[src/rtl/frame_fifo_mc.sv]
// Channel-masked frame assembler feeding a FRAME_DEPTH-deep frame FIFO with drop/overwrite overflow policy.
// Optional frame tagging is enabled by defining FRAME_FIFO_MC_TAG_EN.
module frame_fifo_mc #(
    parameter int NUM_CH      = 8,
    parameter int WORD_W      = 16,
    parameter int FRAME_DEPTH = 16,
    parameter int OVF_MODE    = 0,
    localparam int ADDR_W     = $clog2(FRAME_DEPTH)
) (
    input  logic                       SAMPLE_CLK,
    input  logic                       RST_sync,
    input  logic                       ENSAMP_sync,
    input  logic [WORD_W-1:0]          RESULT,
    input  logic                       DONE,
    input  logic [NUM_CH-1:0]          CHSEL,
    input  logic [NUM_CH-1:0]          CHMASK,
    input  logic [ADDR_W:0]            WATERMARK,
    input  logic                       FIFO_POP,
    output logic [NUM_CH*WORD_W-1:0]   FRAME_DATA,
    output logic [NUM_CH-1:0]          FRAME_CHMASK,
    output logic                       FRAME_VALID,
    output logic [ADDR_W:0]            FILL_LEVEL,
    output logic                       DATA_RDY,
    output logic                       OVERFLOW_PULSE,
`ifdef FRAME_FIFO_MC_TAG_EN
    output logic [7:0]                 FRAME_TAG,
`endif
    output logic                       UNDERFLOW_PULSE
);

    localparam logic [ADDR_W:0] DEPTH_L = (ADDR_W+1)'(FRAME_DEPTH);

    logic [NUM_CH*WORD_W-1:0] r_mem_data [FRAME_DEPTH];
    logic [NUM_CH-1:0]        r_mem_mask [FRAME_DEPTH];

    logic [NUM_CH*WORD_W-1:0] r_stg_data;
    logic [NUM_CH-1:0]        r_stg_mask;
    logic [ADDR_W:0]          r_wr_ptr;
    logic [ADDR_W:0]          r_rd_ptr;
    logic [ADDR_W:0]          r_fill;
    logic [NUM_CH*WORD_W-1:0] r_frame_data;
    logic [NUM_CH-1:0]        r_frame_mask;
    logic                     r_valid;
    logic                     r_ovf;
    logic                     r_unf;

    logic                     w_onehot;
    logic                     w_accept;
    logic                     w_commit;
    logic [NUM_CH*WORD_W-1:0] w_frame_data;
    logic [NUM_CH-1:0]        w_frame_mask;
    logic                     w_full;
    logic                     w_empty;
    logic                     w_rd_ok;
    logic                     w_ovf;
    logic                     w_wr_en;
    logic                     w_rd_adv;
    logic [ADDR_W:0]          w_wr_nxt;
    logic [ADDR_W:0]          w_rd_nxt;
    logic [ADDR_W:0]          w_wm_eff;

    always_comb begin
        w_onehot     = (CHSEL != '0) && ((CHSEL & (CHSEL - NUM_CH'(1))) == '0);
        w_accept     = ENSAMP_sync && DONE && w_onehot && ((CHSEL & CHMASK) != '0);
        w_commit     = w_accept && (((r_stg_mask | CHSEL) & CHMASK) == CHMASK);
        w_frame_mask = r_stg_mask | CHSEL;
        w_frame_data = r_stg_data;
        for (int unsigned k = 0; k < NUM_CH; k++) begin
            if (CHSEL[k]) w_frame_data[k*WORD_W +: WORD_W] = RESULT;
        end
        w_full   = (r_fill == DEPTH_L);
        w_empty  = (r_fill == '0);
        w_rd_ok  = FIFO_POP && !w_empty;
        // A same-cycle pop frees the slot, so only an unpopped full commit is an overflow.
        w_ovf    = w_commit && w_full && !FIFO_POP;
        w_wr_en  = w_commit && !(w_ovf && (OVF_MODE == 0));
        w_rd_adv = w_rd_ok || (w_ovf && (OVF_MODE != 0));
        w_wr_nxt = r_wr_ptr + (ADDR_W+1)'(w_wr_en);
        w_rd_nxt = r_rd_ptr + (ADDR_W+1)'(w_rd_adv);
        w_wm_eff = (WATERMARK == '0) ? (ADDR_W+1)'(1) : WATERMARK;
    end

    assign FRAME_DATA      = r_frame_data;
    assign FRAME_CHMASK    = r_frame_mask;
    assign FRAME_VALID     = r_valid;
    assign FILL_LEVEL      = r_fill;
    assign OVERFLOW_PULSE  = r_ovf;
    assign UNDERFLOW_PULSE = r_unf;
    assign DATA_RDY        = ENSAMP_sync && (r_fill >= w_wm_eff);

`ifdef FRAME_FIFO_MC_TAG_EN
    logic [7:0] r_mem_tag [FRAME_DEPTH];
    logic [7:0] r_tag_cnt;
    logic [7:0] r_tag;

    assign FRAME_TAG = r_tag;

    always_ff @(posedge SAMPLE_CLK or posedge RST_sync) begin
        if (RST_sync) begin
            r_tag_cnt <= '0;
            r_tag     <= '0;
        end else if (!ENSAMP_sync) begin
            r_tag_cnt <= '0;
            r_tag     <= '0;
        end else begin
            if (w_commit) r_tag_cnt <= r_tag_cnt + 8'd1;
            if (FIFO_POP) r_tag <= w_empty ? '0 : r_mem_tag[r_rd_ptr[ADDR_W-1:0]];
        end
    end

    always_ff @(posedge SAMPLE_CLK) begin
        if (w_wr_en && !RST_sync) r_mem_tag[r_wr_ptr[ADDR_W-1:0]] <= r_tag_cnt + 8'd1;
    end
`endif

    always_ff @(posedge SAMPLE_CLK) begin
        if (w_wr_en && !RST_sync) begin
            r_mem_data[r_wr_ptr[ADDR_W-1:0]] <= w_frame_data;
            r_mem_mask[r_wr_ptr[ADDR_W-1:0]] <= w_frame_mask;
        end
    end

    always_ff @(posedge SAMPLE_CLK or posedge RST_sync) begin
        if (RST_sync) begin
            r_wr_ptr     <= '0;
            r_rd_ptr     <= '0;
            r_fill       <= '0;
            r_stg_data   <= '0;
            r_stg_mask   <= '0;
            r_frame_data <= '0;
            r_frame_mask <= '0;
            r_valid      <= 1'b0;
            r_ovf        <= 1'b0;
            r_unf        <= 1'b0;
        end else if (!ENSAMP_sync) begin
            r_wr_ptr     <= '0;
            r_rd_ptr     <= '0;
            r_fill       <= '0;
            r_stg_data   <= '0;
            r_stg_mask   <= '0;
            r_frame_data <= '0;
            r_frame_mask <= '0;
            r_valid      <= 1'b0;
            r_ovf        <= 1'b0;
            r_unf        <= 1'b0;
        end else begin
            r_wr_ptr <= w_wr_nxt;
            r_rd_ptr <= w_rd_nxt;
            r_fill   <= w_wr_nxt - w_rd_nxt;
            if (w_commit) begin
                r_stg_data <= '0;
                r_stg_mask <= '0;
            end else if (w_accept) begin
                r_stg_data <= w_frame_data;
                r_stg_mask <= w_frame_mask;
            end
            r_valid <= 1'b0;
            r_unf   <= 1'b0;
            r_ovf   <= w_ovf;
            if (FIFO_POP) begin
                if (w_empty) begin
                    r_frame_data <= '0;
                    r_frame_mask <= '0;
                    r_unf        <= 1'b1;
                end else begin
                    r_frame_data <= r_mem_data[r_rd_ptr[ADDR_W-1:0]];
                    r_frame_mask <= r_mem_mask[r_rd_ptr[ADDR_W-1:0]];
                    r_valid      <= 1'b1;
                end
            end
        end
    end

endmodule

[config.mk]
export PLATFORM = asap7
export DESIGN_NAME = frame_fifo_mc
export DESIGN_NICKNAME = d
export VERILOG_FILES = /design/src/rtl/frame_fifo_mc.sv
export SDC_FILE = /design/constraint.sdc
export NUM_CORES = 2
export LEC_CHECK = 0
export ABC_AREA = 1
export BUFFER_PORTS_ARGS = -buffer_cell BUFx2_ASAP7_75t_R
export CAP_MARGIN = 15
export CORE_ASPECT_RATIO = 0.6
export CORE_UTILIZATION = 55
export CORNER = BC
export CTS_CLUSTER_SIZE = 25
export DETAILED_ROUTE_END_ITERATION = 8
export HOLD_SLACK_MARGIN = 10.0
export PLACE_DENSITY = 0.73
export SYNTH_ARGS = -nofsm -noshare
export SYNTH_HDL_FRONTEND = slang
export SYNTH_SLANG_ARGS = --single-unit
[constraint.sdc]
# times in ps, capacitances in fF
create_clock -name SAMPLE_CLK -period 1290 [get_ports SAMPLE_CLK]
set_input_delay 387 -clock SAMPLE_CLK [delete_from_list [all_inputs] [get_ports SAMPLE_CLK]]
set_output_delay 387 -clock SAMPLE_CLK [all_outputs]
set_load 0.5 [all_outputs]
==> qor.txt <==
Power Density: 4297 nW/um2
WS Path Type: input pin to primary output
Clk_skew: 17.68 ps
CTS tree: done
Critical path endpoint category: primary output
Reg2reg path depth: 11
Gr ovfl total: 0
Critical Path RT: 903 ps
Htree depth: 3
Post-route clock period utilization: 72.10%
Final Max Tran Viols: 187
Max cap viols: 0
Min Clock Period, post-route: 930.1 ps
Setup bufs post-CTS: 0
Residual DRC: 0
Initial Util: 55.35%
Total Routing Usage GR: 14.09%
Post-Syn Area: 1602 um2
Worst-skew pair later-pin latency: 95 ps
Clock sink count: 2466
N_diodes: 0
R2r setup slk: 550 ps
Seq cells post-synth: 2466
Synth cell types: 39
Yosys warning count: 1
Worst Hold Launch: r_mem_data[3][33]
Critical path arrival: 543 ps
Die area: 3139 um2
Post-DRT Antenna Nets: 0
Hold Buf Count CTS: 0
Drt initial violations: 3230
Synth Area per Inst: 0.1309 um2
Worst vdd ir: 2301 uV
Site row count: 154
Commonest cells after routing, fill and taps aside: AO21x1, NOR2x1, DFFHQNx1
DP Area: 1557 um2
Hold crit path type: flip-flop to flip-flop
Vias: 109737
Final Hold Vio Count: 0
Outcome: complete, but fails checks
Post-route cell area: 1617 um2
Final HPWL DP: 20140 um
Ports: 187
Setup_tns: 0 ps
Fraction of layout cells with a size suffix above 1: 6.784%
Clock buffer depth: 3
Die height: 43.80 um
Hold path depth: 1
Finish-stage setup viols: 0
1st-pass router iterations: 5
Violated checks: slew limit
Final #Nets: 11793
CTS buffer count: 112
Vias in the first global route: 97576
GP Congestion: 0.5609
Chip width: 71.67 um
# resized after CTS: 0
Largest net degree at the start of global routing: 157
Worst-case hold path end point: r_mem_data[3][33]
Slew HR: -39.55%
Wire per inst: 3.109 um
Reg clk slew, reported paths: 15 ps
PortBufs: 186
Routed vias/inst: 8.922
Largest fanout on the critical path: 48
Worst Max-Slew Pin Slew: 446.6 ps
RSZ-0062 raised after global routing: no
Synth Flop Type: DFFHQNx1
First-pass GRT wire length: 56520 um
Area Growth Syn to Fin: 0.9145%
Final WL: 38240 um
Cell count after synthesis: 12235
Root Driver: BUFx16f
Sequential area share after synthesis: 46.47%
Commonest non-fill, non-tap cell in the layout: AO21x1
FMAX: 1.075 GHz
R2R Path End: FRAME_DATA[127]
Fraction of registers with async set/reset: 11.76%
Startpoint types: input pin
Leakage: 1024 nW
Core area: 2894 um2
Reg2reg start: r_rd_ptr[0]
## final cells by class
type / count / area, um2
repair buffers: 301 / 28.01
flip-flops and latches: 2466 / 744.5
clock inverters: 12 / 1.881
inverters: 327 / 14.62
clock buffers: 189 / 56.75
well taps: 464 / 13.53
fillers: 13663 / 1278
multi-input cells: 8251 / 744.6
tie cells: 290 / 12.68
## how the worst max path moves through the flow
stage	start	to	slack (ps)	depth (start not counted)
floorplan	RST_sync	r_mem_data[7][100]	62	7
global placement	ENSAMP_sync	DATA_RDY	363	4
detailed placement	ENSAMP_sync	DATA_RDY	364	4
CTS	ENSAMP_sync	DATA_RDY	363	4
global route	ENSAMP_sync	DATA_RDY	354	4
finish	ENSAMP_sync	DATA_RDY	360	4
## metrics by stage
step           power (mW)  setup WS [ps]  util, %  hold WS [ps]  cells
2_1_floorplan       4.465          62.13        -         33.32  12524
3_3_place_gp        4.696          363.0    53.80         34.15  12096
3_5_place_dp        4.704          364.5    53.81         34.46  12097
4_1_cts             6.902          363.4    55.83         34.76  12298
5_1_grt             7.079          354.4    55.85         35.15  12300
6_report            6.947          359.9    55.85         34.78  12300
## metal layers
| layer | track usage, % | routed length [um] | up-vias |
|---|---|---|---|
| M3 | 28.19 | 17880 | 8293 |
| M4 | 3.267 | 5291 | 552 |
| M5 | 1.751 | 750 | 8 |
| M7 | 0 | 0 | - |
| M2 | 35.63 | 14310 | 60761 |
| M6 | 0 | 4 | 0 |
| M1 | - | - | 40123 |
## worst max-delay path, stage by stage
cell	delay (ps)
BUFx3	27
INVx1	74
AOI21x1	22
BUFx2	17
## cell usage after synthesis (all sizes together) (2+ instances only)
master / number / share of area, %
AO21: 4823 / 26
NOR2: 2338 / 13
DFFHQN: 2176 / 40
BUF: 1190 / 6.2
INV: 327 / 0.90
DFFASRHQN: 290 / 6.9
AO32: 265 / 1.9
NAND2: 251 / 1.4
AOI21: 208 / 1.5
OA21: 119 / 0.76
AND2: 85 / 0.48
AND3: 68 / 0.37
OAI21: 58 / 0.42
NAND3: 8 / 0.080
XOR2: 6 / 0.060
AOI22: 5 / 0.046
AND4: 3 / 0.020
OR4: 3 / 0.019
FA: 2 / 0.025
NOR3: 2 / 0.020
OR5: 2 / 0.015
## flip-flops by register name, indices dropped and copies added, names as in the netlist
signal and cells:
r_mem_data 2048, r_stg_mask 8, FRAME_VALID 1, FRAME_DATA 128
r_rd_ptr 5, r_stg_data 128, OVERFLOW_PULSE 1, UNDERFLOW_PULSE 1
r_wr_ptr 5, r_mem_mask 128, FRAME_CHMASK 8, FILL_LEVEL 5
## where the power goes
part           switching, mW  total (mW)  internal [mW]
Sequential            0.0265        2.87           2.84
Clock                  0.993        2.29           1.30
Combinational          0.990        1.79          0.795
## cells by family after synthesis
family,share of synthesized area [%]
adder cells (fa/ha/maj),0.02548
AND/OR/NAND/NOR,15.25
flip-flops,46.47
buffers and inverters,7.111
AO/OA/AOI/OAI,31.07
XOR/XNOR,0.07008
other,0.002731
No activity file was read; power rests on OpenSTA's default activity.
